<file path="config.mk">
export PLATFORM = asap7
export DESIGN_NAME = s2p_param
export DESIGN_NICKNAME = d
export VERILOG_FILES = /design/src/rtl/s2p_param.sv
export SDC_FILE = /design/constraint.sdc
export NUM_CORES = 1
export LEC_CHECK = 0
export BUFFER_PORTS_ARGS = -buffer_cell BUFx2_ASAP7_75t_R
export CAP_MARGIN = 20
export CORE_MARGIN = 1.5
export CORE_UTILIZATION = 54
export CORNER = TC
export DETAILED_ROUTE_END_ITERATION = 7
export GPL_TIMING_DRIVEN = 0
export PLACE_DENSITY = 0.78
export SLEW_MARGIN = 10
export SYNTH_ARGS = -nofsm -noshare
export SYNTH_HDL_FRONTEND = slang
export SYNTH_SLANG_ARGS = --single-unit
</file>
<file path="constraint.sdc">
# times in ps, capacitances in fF
create_clock -name clk -period 250 [get_ports clk]
set_clock_uncertainty 10 [all_clocks]
set_input_delay 50 -clock clk [delete_from_list [all_inputs] [get_ports clk]]
set_output_delay 50 -clock clk [all_outputs]
set_load 1 [all_outputs]
</file>
<file path="src/rtl/s2p_param.sv">
// Serial-to-parallel converter with a one-word registered output slot.
// Optional partial-word flush and bit count output under S2P_FLUSH_EN.
module s2p_param #(
    parameter int DW        = 6,
    parameter bit MSB_FIRST = 1'b0
) (
    input  logic          clk,
    input  logic          rst,
    input  logic          valid_a,
    input  logic          data_a,
    output logic          ready_a,
    output logic          valid_b,
    input  logic          ready_b,
    output logic [DW-1:0] data_b
`ifdef S2P_FLUSH_EN
    ,
    input  logic                   flush,
    output logic [$clog2(DW+1)-1:0] cnt_b
`endif
);
    localparam int CW = $clog2(DW+1);

    logic [CW-1:0] cnt;
    logic [DW-1:0] acc;
    logic [DW-1:0] acc_nx;
    logic          xfer;
    logic          last;
    logic          free;
    logic          stall;

    always_comb begin
        if (MSB_FIRST) acc_nx = {acc[DW-2:0], data_a};
        else           acc_nx = {data_a, acc[DW-1:1]};
    end

    // Output slot can take a new word when empty or draining this cycle.
    assign free    = !valid_b || ready_b;
    assign ready_a = !rst && !stall &&
                     !(cnt == CW'(DW-1) && valid_b && !ready_b);
    assign xfer    = valid_a && ready_a;
    assign last    = xfer && (cnt == CW'(DW-1));

`ifdef S2P_FLUSH_EN
    logic          pend;
    logic          fl_go;
    logic [CW-1:0] k;
    logic [DW-1:0] word;
    logic [DW-1:0] part;

    assign stall = pend;
    assign k     = cnt + CW'(xfer);
    assign fl_go = (flush || pend) && !last && (k != '0);

    // Align the k collected bits to the low end (LSB-first) or high end.
    always_comb begin
        word = xfer ? acc_nx : acc;
        if (MSB_FIRST) part = word << (CW'(DW) - k);
        else           part = word >> (CW'(DW) - k);
    end
`else
    assign stall = 1'b0;
`endif

    always_ff @(posedge clk or posedge rst) begin
        if (rst) begin
            cnt     <= '0;
            acc     <= '0;
            data_b  <= '0;
            valid_b <= 1'b0;
`ifdef S2P_FLUSH_EN
            pend    <= 1'b0;
            cnt_b   <= '0;
`endif
        end
`ifdef S2P_FLUSH_EN
        else if (fl_go && free) begin
            cnt     <= '0;
            acc     <= '0;
            data_b  <= part;
            cnt_b   <= k;
            valid_b <= 1'b1;
            pend    <= 1'b0;
        end
`endif
        else begin
            if (xfer) begin
                acc <= acc_nx;
                cnt <= last ? '0 : cnt + CW'(1);
            end
            if (last) begin
                data_b  <= acc_nx;
                valid_b <= 1'b1;
`ifdef S2P_FLUSH_EN
                cnt_b   <= CW'(DW);
`endif
            end else if (ready_b) begin
                valid_b <= 1'b0;
            end
`ifdef S2P_FLUSH_EN
            if (fl_go) pend <= 1'b1;
`endif
        end
    end
endmodule

</file>
==> PnR_summary.wiki, run 1 <==
{| class="wikitable"
! Metric !! Value
|-
| Initial cell density of the core || 59.7%
|-
| Gate Count Post-Synth || 69
|-
| Top cell family by delay on the critical path || simple AND/OR/NAND/NOR gates
|-
| Ports || 13
|-
| Failing checks || setup timing
|-
| Cell area after layout || 14.0 um2
|-
| DRC violation count after routing || 0
|-
| M3 wirelength from detailed routing || 75 um
|-
| Main combinational cell family by area after synthesis || compound AO/OA/AOI/OAI gates
|-
| CTS Buffer Depth || 2
|-
| Clock-pin slew of the registers on the worst-case setup and hold paths || 29 ps
|-
| Number of CTS-inserted buffers || 3
|-
| Adder and majority cell fraction of the synthesized area || 0%
|-
| Synth-to-Final Area Change || 32.1%
|-
| Critical Path Fanout Max || 2
|-
| Total grt overflow || 0
|-
| Upper clock frequency limit || 3620 MHz
|-
| Post-Syn Area per Cell || 0.153 um2
|-
| Critical Path Slowest Stage Cell || DFFASRHQNx1
|-
| Post-synthesis xor/xnor area fraction || 0%
|-
| Reported leakage power || 9.84 nW
|-
| Routed WL || 168 um
|-
| Complex-gate fraction of the synthesized area || 20.8%
|-
| Proportion of layout cells with a drive suffix above 1 || between 30 and 40%
|-
| Number of standard-cell rows in the floorplan || 15
|-
| Cells taking the most area after synthesis || DFFASRHQNx1 (54%), AOI21x1 (11%), OA21x2 (6.8%)
|-
| Residual antenna-violating net count after detailed routing || 0
|-
| Hold Startpoint || data_a
|-
| Via count || roughly 700
|-
| Async set-reset flop share out of synthesis || 100%
|-
| Fillcell total || 92
|-
| Number of iterations in the first detailed-routing pass || 2
|-
| Hold/Removal Path Class || input port to register
|-
| Transition time at the pin with the least slew margin || 147 ps
|-
| Tot GR Track Use || 4.01%
|-
| Fin nets || 111
|-
| Cell Count, Final, Fillers Out || 135
|-
| Final core utilization || 78.8%
|-
| Number of buffer cells added on primary ports || 12
|-
| Area after DPL || 12.9 um2
|-
| Max-cap violations || 0
|-
| Sum Neg Setup Slack || -26.2 ps
|-
| Worst Path Arrival || between 200 and 250 ps
|-
| Count of state elements after synthesis || 15
|-
| Slew headroom || 54.0%
|-
| DRT M2 WL || slightly above 70 um
|-
| Per-cell via count in the routed design || 5.20
|-
| Sinks on the clock net || 15
|-
| Root buffer cell || BUFx2
|-
| Launch instance of the worst register-to-register path || cnt[1]
|-
| Share of the clock period used by the worst path || 110%
|-
| Setup WS post-layout || -26.2 ps
|-
| Area of the placeable core || 17.7 um2
|-
| Drt initial violations || 8
|-
| Slowest stage delay, CP || 66 ps
|-
| Count of final setup violators || 1
|-
| Critical path data required time || 190 ps
|-
| Sum of buffers and inverters on the critical path || 2
|-
| Leading register cell type out of synthesis || DFFASRHQNx1
|-
| Placement Setup Slack || -8.40 ps
|-
| Final hold violations || 0
|-
| Routed wire length on M4 || 13 um
|-
| Category of the most critical setup path || register to output port
|-
| Post-synthesis simple-gate area fraction || 17.7%
|-
| Mean routed wirelength per cell || between 1 and 1.5 um
|-
| Maximum number of pins on one net before global-route repair || 19
|-
| Final HPWL from detailed placement || around 120 um
|-
| Hold-fix buffers, CTS || 0
|-
| Routability cong. || 0.478
|-
| Die span in y || 7.42 um
|-
| Type of element capturing the critical path || output port
|-
| Proportion of synthesized chip area in sequential cells || 53.8%
|-
| Total die area || ~55 um2
|-
| RSZ-0062 raised after global routing || true
|-
| Die Width || about 7.4 um
|-
| Share of Yosys cell area claimed by the top area cell type || 53.8%
|-
| CP cell instances || INVx2, OR5x1, AND2x4, BUFx6f
|-
| Fin crit period || 276 ps
|-
| Number of pins exceeding their max-slew limit in the final report || 0
|-
| Number of diodes || 0
|-
| Smallest hold slack || 16.6 ps
|-
| Placed Cells incl. Taps || 125
|-
| Kind of start point of the critical path || register
|-
| Sum of internal, switching and leakage power || about 0.26 mW
|-
| Largest vdd supply drop || ~0.0057 V
|-
| Status || complete, but fails checks
|-
| Syn Std Cell Area || 10.6 um2
|-
| H-tree levels || 1
|-
| Synth cell types || 19
|-
| Number of global-route vias before repair || 632
|-
| CTS tree || done
|-
| Power per Cell Area || 18900 mW/mm2
|-
| Global-route wire length before repair || 287 um
|-
| Synthesis Warnings || 1
|-
| Cell type with the largest total area after synthesis || DFFASRHQNx1
|-
| Launching instance or port of the critical path || cnt[1]
|-
| Source-to-sink clock delay at the later pin of the worst-skew pair || 44 ps
|}
==> cell usage after synthesis, types with 2 or more instances <==
cell,number
AOI21x1,10
OR3x1,4
OA21x2,7
DFFASRHQNx1,15
AO21x1,2
AND2x2,2
AND3x1,5
INVx1,13
==> power breakdown <==
group / internal, mW / switching (mW) / total (mW)
Clock: 0.0290 / 0.0233 / 0.0523
Sequential: 0.101 / 0.0150 / 0.116
Combinational: 0.0532 / 0.0435 / 0.0967
Total: 0.183 / 0.0817 / 0.265
==> state kept, by name, indices dropped and copies added (netlist names) <==
register,count
valid_b,1
data_b,6
cnt,3
acc,5
==> logic make-up after synthesis <==
group / count (synthesis)
AO/OA/AOI/OAI: 20
buffers and inverters: 15
flip-flops: 15
other: 1
AND/OR/NAND/NOR: 18
==> cells in the final DEF (no fill, tap or decap), types with 2 or more instances in the layout <==
| cell type | Yosys | layout |
|---|---|---|
| BUFx3 | 0 | 7 |
| AND3x1 | 5 | 5 |
| AOI21x1 | 10 | 10 |
| AO21x1 | 2 | 2 |
| AND2x4 | 1 | 2 |
| DFFASRHQNx1 | 15 | 15 |
| INVx1 | 13 | 13 |
| BUFx2 | 0 | 14 |
| OA21x2 | 7 | 7 |
| TIEHIx1 | 1 | 15 |
| OR3x1 | 4 | 3 |
==> cell type report <==
class                           count  area (um2)  area share, %
Tap cell                           30       0.875           6.26
Multi-Input combinational cell     38        4.14           29.6
Inverter                           14       0.627           4.49
Tie cell                           15       0.656           4.70
Timing Repair Buffer               19        1.56           11.2
Clock buffer                        4       0.423           3.03
Sequential cell                    15        5.69           40.7
==> layer usage <==
layer,global-route usage [%],share of wire [%],vias to the layer above
M7,0,0,-
M3,7.04,45,42
M6,0,0,0
M4,1.66,7.7,10
M2,8.69,42,370
M1,-,-,280
M5,2.42,4.2,0
==> worst register-to-register path, delay by kind of cell (launching register included) <==
family	cells	stage delay (ps)
simple gates	2	74
flops	1	66
buf+inv	3	46
compound gates	1	28
==> worst paths after layout <==
check                            end  slack, ps  cells past startpoint
hold / removal                acc[5]         17                      2
min in group asynchronous     acc[5]         27                      2
hold reg to reg            data_b[0]         51                      1
setup / recovery             ready_a        -26                      4
max in group asynchronous     cnt[0]        173                      2
setup reg to reg           data_b[5]         12                      6
==> what timing repair did <==
action / in CTS / in global routing
setup buffers: 4 / 3
resized for setup: 3 / 1
pin swaps: 1 / 1
setup endpoints to repair: 1 / 1
Power figures use the tool's default switching activity.
==> run 2, diff against run 1 <==
Settings changed: BUFFER_PORTS_ARGS -buffer_cell BUFx2_ASAP7_75t_R to not set, CORE_UTILIZATION 54 to 55, DONT_BUFFER_PORTS set to 1, PLACE_DENSITY 0.78 to 0.73, SKIP_LAST_GASP set to 1.
==> run 2 against run 1 <==
The run still ends with setup timing unresolved. Power decreased by 14%. Via count down 4.6%. Register-to-register slack about the same. Routed wire length up 2.4%. Critical endpoint unchanged. Worst setup slack better by 16 ps.
==> PnR_summary.wiki, run 2 (same netlist as run 1, synthesis figures left out) <==
{| class="wikitable"
! Metric !! Value
|-
| Status || complete, but fails checks
|-
| Failing checks || setup timing
|-
| Number of global-route vias before repair || 646
|-
| Final hold violations || 0
|-
| Flip-flop and latch area || 5.69 um2
|-
| Routed WL || between 150 and 200 um
|-
| H-tree levels || 1
|-
| Sum Neg Setup Slack || -9.99 ps
|-
| Number of standard-cell rows in the floorplan || 15
|-
| Number of iterations in the first detailed-routing pass || 2
|-
| Total die area || 54.5 um2
|-
| Hold/Removal Path Class || input port to register
|-
| Routability cong. || 0.517
|-
| Count of final setup violators || 1
|-
| Initial cell density of the core || between 60% and 70%
|-
| Total grt overflow || 0
|-
| Top register by number of flip-flops || data_b
|-
| Tot GR Track Use || under 10%
|-
| Die Width || 7.38 um
|-
| Fin nets || 98
|-
| Max-cap violations || 0
|-
| Slowest stage delay, CP || 66 ps
|-
| Upper clock frequency limit || 3850 MHz
|-
| Critical path data required time || 190 ps
|-
| Power per Cell Area || 17800 mW/mm2
|-
| Mean routed wirelength per cell || 1.41 um
|-
| Reported leakage power || 8.25 nW
|-
| Fillcell total || 92
|-
| Final HPWL from detailed placement || 129 um
|-
| Largest regs || data_b (6), acc (5), cnt (3)
|-
| CTS tree || done
|-
| CTS Buffer Depth || 2
|-
| Cts repair resizes || 0
|-
| Synth-to-Final Area Change || 20.3%
|-
| Number of flip-flops in the largest register || 6
|-
| Top cell family by delay on the critical path || simple AND/OR/NAND/NOR gates
|-
| Proportion of layout cells with a drive suffix above 1 || between 20% and 30%
|-
| Per-cell via count in the routed design || 5.49
|-
| Ports || 13
|-
| Total area of multi-input combinational cells || between 4 and 5 um2
|-
| Sum of buffers and inverters on the critical path || 1
|-
| Largest vdd supply drop || 0.00438 V
|-
| Number of CTS-inserted buffers || 3
|-
| Number of pins exceeding their max-slew limit in the final report || 0
|-
| Worst Path Arrival || 200 ps
|-
| Die span in y || roughly 7.4 um
|-
| Kind of start point of the critical path || register
|-
| Number of buffer cells added on primary ports || 0
|-
| Global-route wire length before repair || 281 um
|-
| Clock-pin slew of the registers on the worst-case setup and hold paths || between 20 and 30 ps
|-
| Drt initial violations || 21
|-
| Setup WS post-layout || -9.99 ps
|-
| Root buffer cell || BUFx2
|-
| Source-to-sink clock delay at the later pin of the worst-skew pair || 42 ps
|-
| Final core utilization || 72.7%
|-
| Share of the clock period used by the worst path || 104%
|-
| Category of the most critical setup path || register to output port
|-
| Transition time at the pin with the least slew margin || ~150 ps
|-
| Slew headroom || 54.6%
|-
| CP cell instances || INVx2, OR5x1, AND2x2
|-
| Sinks on the clock net || 15
|-
| Most frequent cells in the layout || DFFASRHQNx1 (15), TIEHIx1 (15), INVx1 (13)
|-
| Critical Path Fanout Max || 3
|-
| Via count || 670
|-
| Number of diodes || 0
|-
| Maximum number of pins on one net before global-route repair || 19
|-
| Fin crit period || 260 ps
|-
| Area after DPL || 12.1 um2
|-
| RSZ-0062 raised after global routing || true
|-
| DRC violation count after routing || 0
|-
| Type of element capturing the critical path || output port
|-
| Critical Path Slowest Stage Cell || DFFASRHQNx1
|-
| Residual antenna-violating net count after detailed routing || 0
|-
| Area of the placeable core || 17.5 um2
|-
| Cell area after layout || between 10 and 15 um2
|}
[run 2: cell count changes in the layout (fill, tap and decap cells not counted)]
cell / change
BUFx2: -9
BUFx3: -2
AND2x2: +1
AND2x4: -1
BUFx10: -1
BUFx6f: -1
OR3x1: +1
OR3x2: -1
[run 2: final timing paths]
kind / from / end / slack [ps] / depth (start not counted)
hold reg to reg: acc[1] / acc[1] / 50 / 1
hold / removal: ready_b / valid_b / 5 / 2
setup / recovery: cnt[1] / ready_a / -10 / 3
max in group asynchronous: rst / acc[3] / 192 / 1
setup reg to reg: valid_b / data_b[4] / 13 / 5
min in group asynchronous: rst / valid_b / 10 / 1
[run 2: power breakdown]
group / internal, mW / switching (mW)
Sequential: 0.101 / 0.0143
Combinational: 0.0351 / 0.0387
Clock: 0.0163 / 0.0218
Total: 0.152 / 0.0748
[run 2: cell type report]
type / count / area share, %
flip-flops and latches: 15 / 44.7
multi-input cells: 38 / 32.0
well taps: 30 / 6.88
tie cells: 15 / 5.16
inverters: 14 / 4.93
repair buffers: 6 / 4.01
clock buffers: 4 / 2.29
[run 2: routing by layer]
| layer | wire length [um] | vias to the layer above | GRT usage [%] |
|---|---|---|---|
| M6 | 0 | 0 | 0 |
| M4 | 15 | 8 | 1.51 |
| M7 | 0 | - | 0 |
| M2 | 70 | 366 | 10.1 |
| M1 | - | 254 | - |
| M3 | 76 | 42 | 7.20 |
| M5 | 9 | 0 | 2.19 |
[run 2: worst reg2reg max path: stages, from the launching register on]
cell         delay, ps
DFFASRHQNx1         64
BUFx3               23
NOR2x1              13
OR3x1               51
NOR2x2              31
OA21x2              29
[run 2: metrics by stage]
stage | std cells | setup WS, ps | hold slack, ps | total power, mW
after detailed placement | 113 | 11.3 | 51.2 | 0.182
after floorplan | 83 | 21.4 | 48.8 | 0.175
after global routing | 122 | -15.9 | 4.21 | 0.235
after global placement | 113 | 12.2 | 51.0 | 0.181
after CTS | 123 | -17.1 | 5.32 | 0.228
final | 122 | -9.99 | 5.38 | 0.227
[run 2: what timing repair did]
action / CTS / global route
hold buffers: 1 / 0
cloned: 0 / 0
setup buffers: 5 / 0
pin swaps: 0 / 1
hold endpoints to repair: 1 / 0
endpoints found under the setup margin: 1 / 1
==> run 3, diff against run 2 <==
Settings changed: MAX_ROUTING_LAYER set to M5.
Clock period 250 ps to 260 ps, I/O delays scaled along.
==> run 3 against run 2 <==
The flow still finishes with violations (setup timing). Core utilization unchanged. Highest routed layer unchanged. Power decreased by 3.9%. Worst setup slack improved by 7.7 ps. Sequential share of layout area unchanged. Critical path depth unchanged. Non-clock buffer count unchanged. Clock power decreased by 4%. Combinational power decreased by 3.9%. Via count decreased by 1.3%. Flip-flop and latch count unchanged. First-iteration DRC count increased by 4.8%.
==> PnR_summary.wiki, run 3 (same netlist as run 1, synthesis figures left out) <==
{| class="wikitable"
! Metric !! Value
|-
| Status || complete, but fails checks
|-
| Failing checks || setup timing
|-
| Number of buffer cells added on primary ports || 0
|-
| Count of final setup violators || 1
|-
| Reported leakage power || 8.25 nW
|-
| Net switching power of the design || 0.0718 mW
|-
| Mean routed wirelength per cell || 1.41 um
|-
| Transition time at the pin with the least slew margin || about 150 ps
|-
| Kind of start point of the critical path || register
|-
| Tot GR Track Use || 5.51%
|-
| Min-Delay Path Depth || 2
|-
| Placement Setup Slack || roughly 19 ps
|-
| Setup WS post-layout || -2.24 ps
|-
| Die Width || approximately 7.4 um
|-
| Initial cell density of the core || 60.4%
|-
| Fin nets || 98
|-
| CTS tree || done
|-
| M3 wirelength from detailed routing || 75 um
|-
| Reg-to-Reg End || data_b[4]
|-
| Synth-to-Final Area Change || 20.3%
|-
| Number of diodes || 0
|-
| Number of standard-cell rows in the floorplan || 15
|-
| Hold Startpoint || ready_b
|-
| Total grt overflow || 0
|-
| Sinks on the clock net || 15
|-
| Root buffer cell || BUFx2
|-
| Per-cell via count in the routed design || 5.42
|-
| Largest regs || data_b (6), acc (5), cnt (3)
|-
| Source-to-sink clock delay at the later pin of the worst-skew pair || 42 ps
|-
| Clock-pin slew of the registers on the worst-case setup and hold paths || approximately 27 ps
|-
| Placed Cells incl. Taps || 113
|-
| Global-route wire length before repair || 281 um
|-
| Routed WL || 172 um
|-
| Ports || 13
|-
| Category of the most critical setup path || register to output port
|-
| Via count || ~660
|-
| Maximum number of pins on one net before global-route repair || 19
|-
| Routed wire length on M4 || 15 um
|-
| Die span in y || 7.38 um
|-
| Sum Neg Setup Slack || -2.24 ps
|-
| Hold/Removal Path Class || input port to register
|-
| Proportion of layout cells with a drive suffix above 1 || 26.1%
|-
| Worst Path Arrival || 200 ps
|-
| Largest vdd supply drop || 0.00420 V
|-
| Number of flip-flops in the largest register || 6
|-
| Terminating pin of the worst hold path || valid_b
|-
| Drt initial violations || 22
|-
| Total die area || 54.5 um2
|-
| Critical Path Fanout Max || 3
|-
| Fin crit period || between 200 and 300 ps
|-
| Launching instance or port of the critical path || cnt[1]
|-
| Fraction of power consumed by sequential logic || 50.7%
|-
| Area of the placeable core || 17.5 um2
|-
| Flop2flop setup slack || 22 ps
|-
| Share of power burned in combinational logic || 32.5%
|-
| Power share of the clock group || 16.8%
|-
| Critical path data required time || 198 ps
|-
| Upper clock frequency limit || 3810 MHz
|-
| Top register by number of flip-flops || data_b
|-
| Power per Cell Area || 17100 mW/mm2
|-
| H-tree levels || 1
|-
| Length in cells of the worst reg-to-reg path || 5
|-
| Residual antenna-violating net count after detailed routing || 0
|-
| Launch instance of the worst register-to-register path || valid_b
|-
| Most frequent cells in the layout || DFFASRHQNx1 (15), TIEHIx1 (15), INVx1 (13)
|-
| Cell Count, Final, Fillers Out || 122
|-
| Number of iterations in the first detailed-routing pass || 2
|-
| RSZ-0062 raised after global routing || true
|-
| Number of pins exceeding their max-slew limit in the final report || 0
|-
| DRT M2 WL || 71 um
|-
| Final HPWL from detailed placement || 129 um
|-
| Type of element capturing the critical path || output port
|-
| Fillcell total || between 90 and 100
|-
| Routability cong. || 0.556
|-
| CTS Buffer Depth || 2
|-
| Number of global-route vias before repair || 638
|-
| Internal power component || 0.146 mW
|-
| Switching part of the total power || 32.9%
|-
| DRC violation count after routing || 0
|-
| Slew headroom || 54.3%
|-
| Cts repair resizes || 0
|-
| Max-cap violations || 0
|-
| Share of the clock period used by the worst path || 101%
|-
| Final hold violations || 0
|-
| Number of CTS-inserted buffers || 3
|}
[run 3: worst max path at each step]
stage                          to  slack [ps]  depth (start not counted)
after floorplan           ready_a          29                          4
after global placement     cnt[2]          20                          4
after detailed placement   cnt[2]          19                          4
after CTS                 ready_a          -9                          4
after global routing      ready_a          -8                          3
final                     ready_a          -2                          3
[run 3: final cells by class]
cell class	instances	area [um2]	area share, %
Sequential cell	15	5.69	44.7
Inverter	14	0.627	4.93
Tie cell	15	0.656	5.16
Clock buffer	4	0.292	2.29
Multi-Input combinational cell	38	4.07	32.0
Timing Repair Buffer	6	0.510	4.01
Tap cell	30	0.875	6.88
[run 3: critical path: stages (launching register included)]
cell         delay, ps
DFFASRHQNx1         66
INVx2               12
OR5x1               53
AND2x2              25
[run 3: what timing repair did]
| action | in CTS | in global routing |
|---|---|---|
| endpoints found under the hold margin | 0 | 1 |
| setup endpoints to repair | 1 | 1 |
| setup buffers | 5 | 0 |
| pin swaps | 0 | 1 |
| hold buffers | 0 | 1 |
[run 3: power groups by stage]
stage                     Combinational (mW)  Clock (mW)  Sequential [mW]
after detailed placement              0.0582           0            0.117
final                                 0.0709      0.0366            0.111
after CTS                             0.0716      0.0366            0.111
after floorplan                       0.0531           0            0.115
after global placement                0.0576           0            0.117
after global routing                  0.0754      0.0390            0.112
[run 3: routing by layer]
| layer | GRT usage (%) | share of wire (%) | vias up |
|---|---|---|---|
| M4 | 1.35 | 8.7 | 10 |
| M7 | - | 0 | - |
| M6 | - | 0 | 0 |
| M5 | 2.19 | 5.8 | 0 |
| M1 | - | - | 254 |
| M3 | 7.20 | 44 | 35 |
| M2 | 10.2 | 41 | 362 |
[run 3: per-stage QoR]
stage               total power [mW]  util, %  instance area [um2]  hold WS, ps
detailed placement             0.175     68.9                 12.1         51.7
global route                   0.226     72.7                 12.7         6.22
CTS                            0.219     73.1                 12.8         1.97
floorplan                      0.168        -                 11.2         48.8
global placement               0.174     68.9                 12.1         51.5
finish                         0.218     72.7                 12.7         7.41
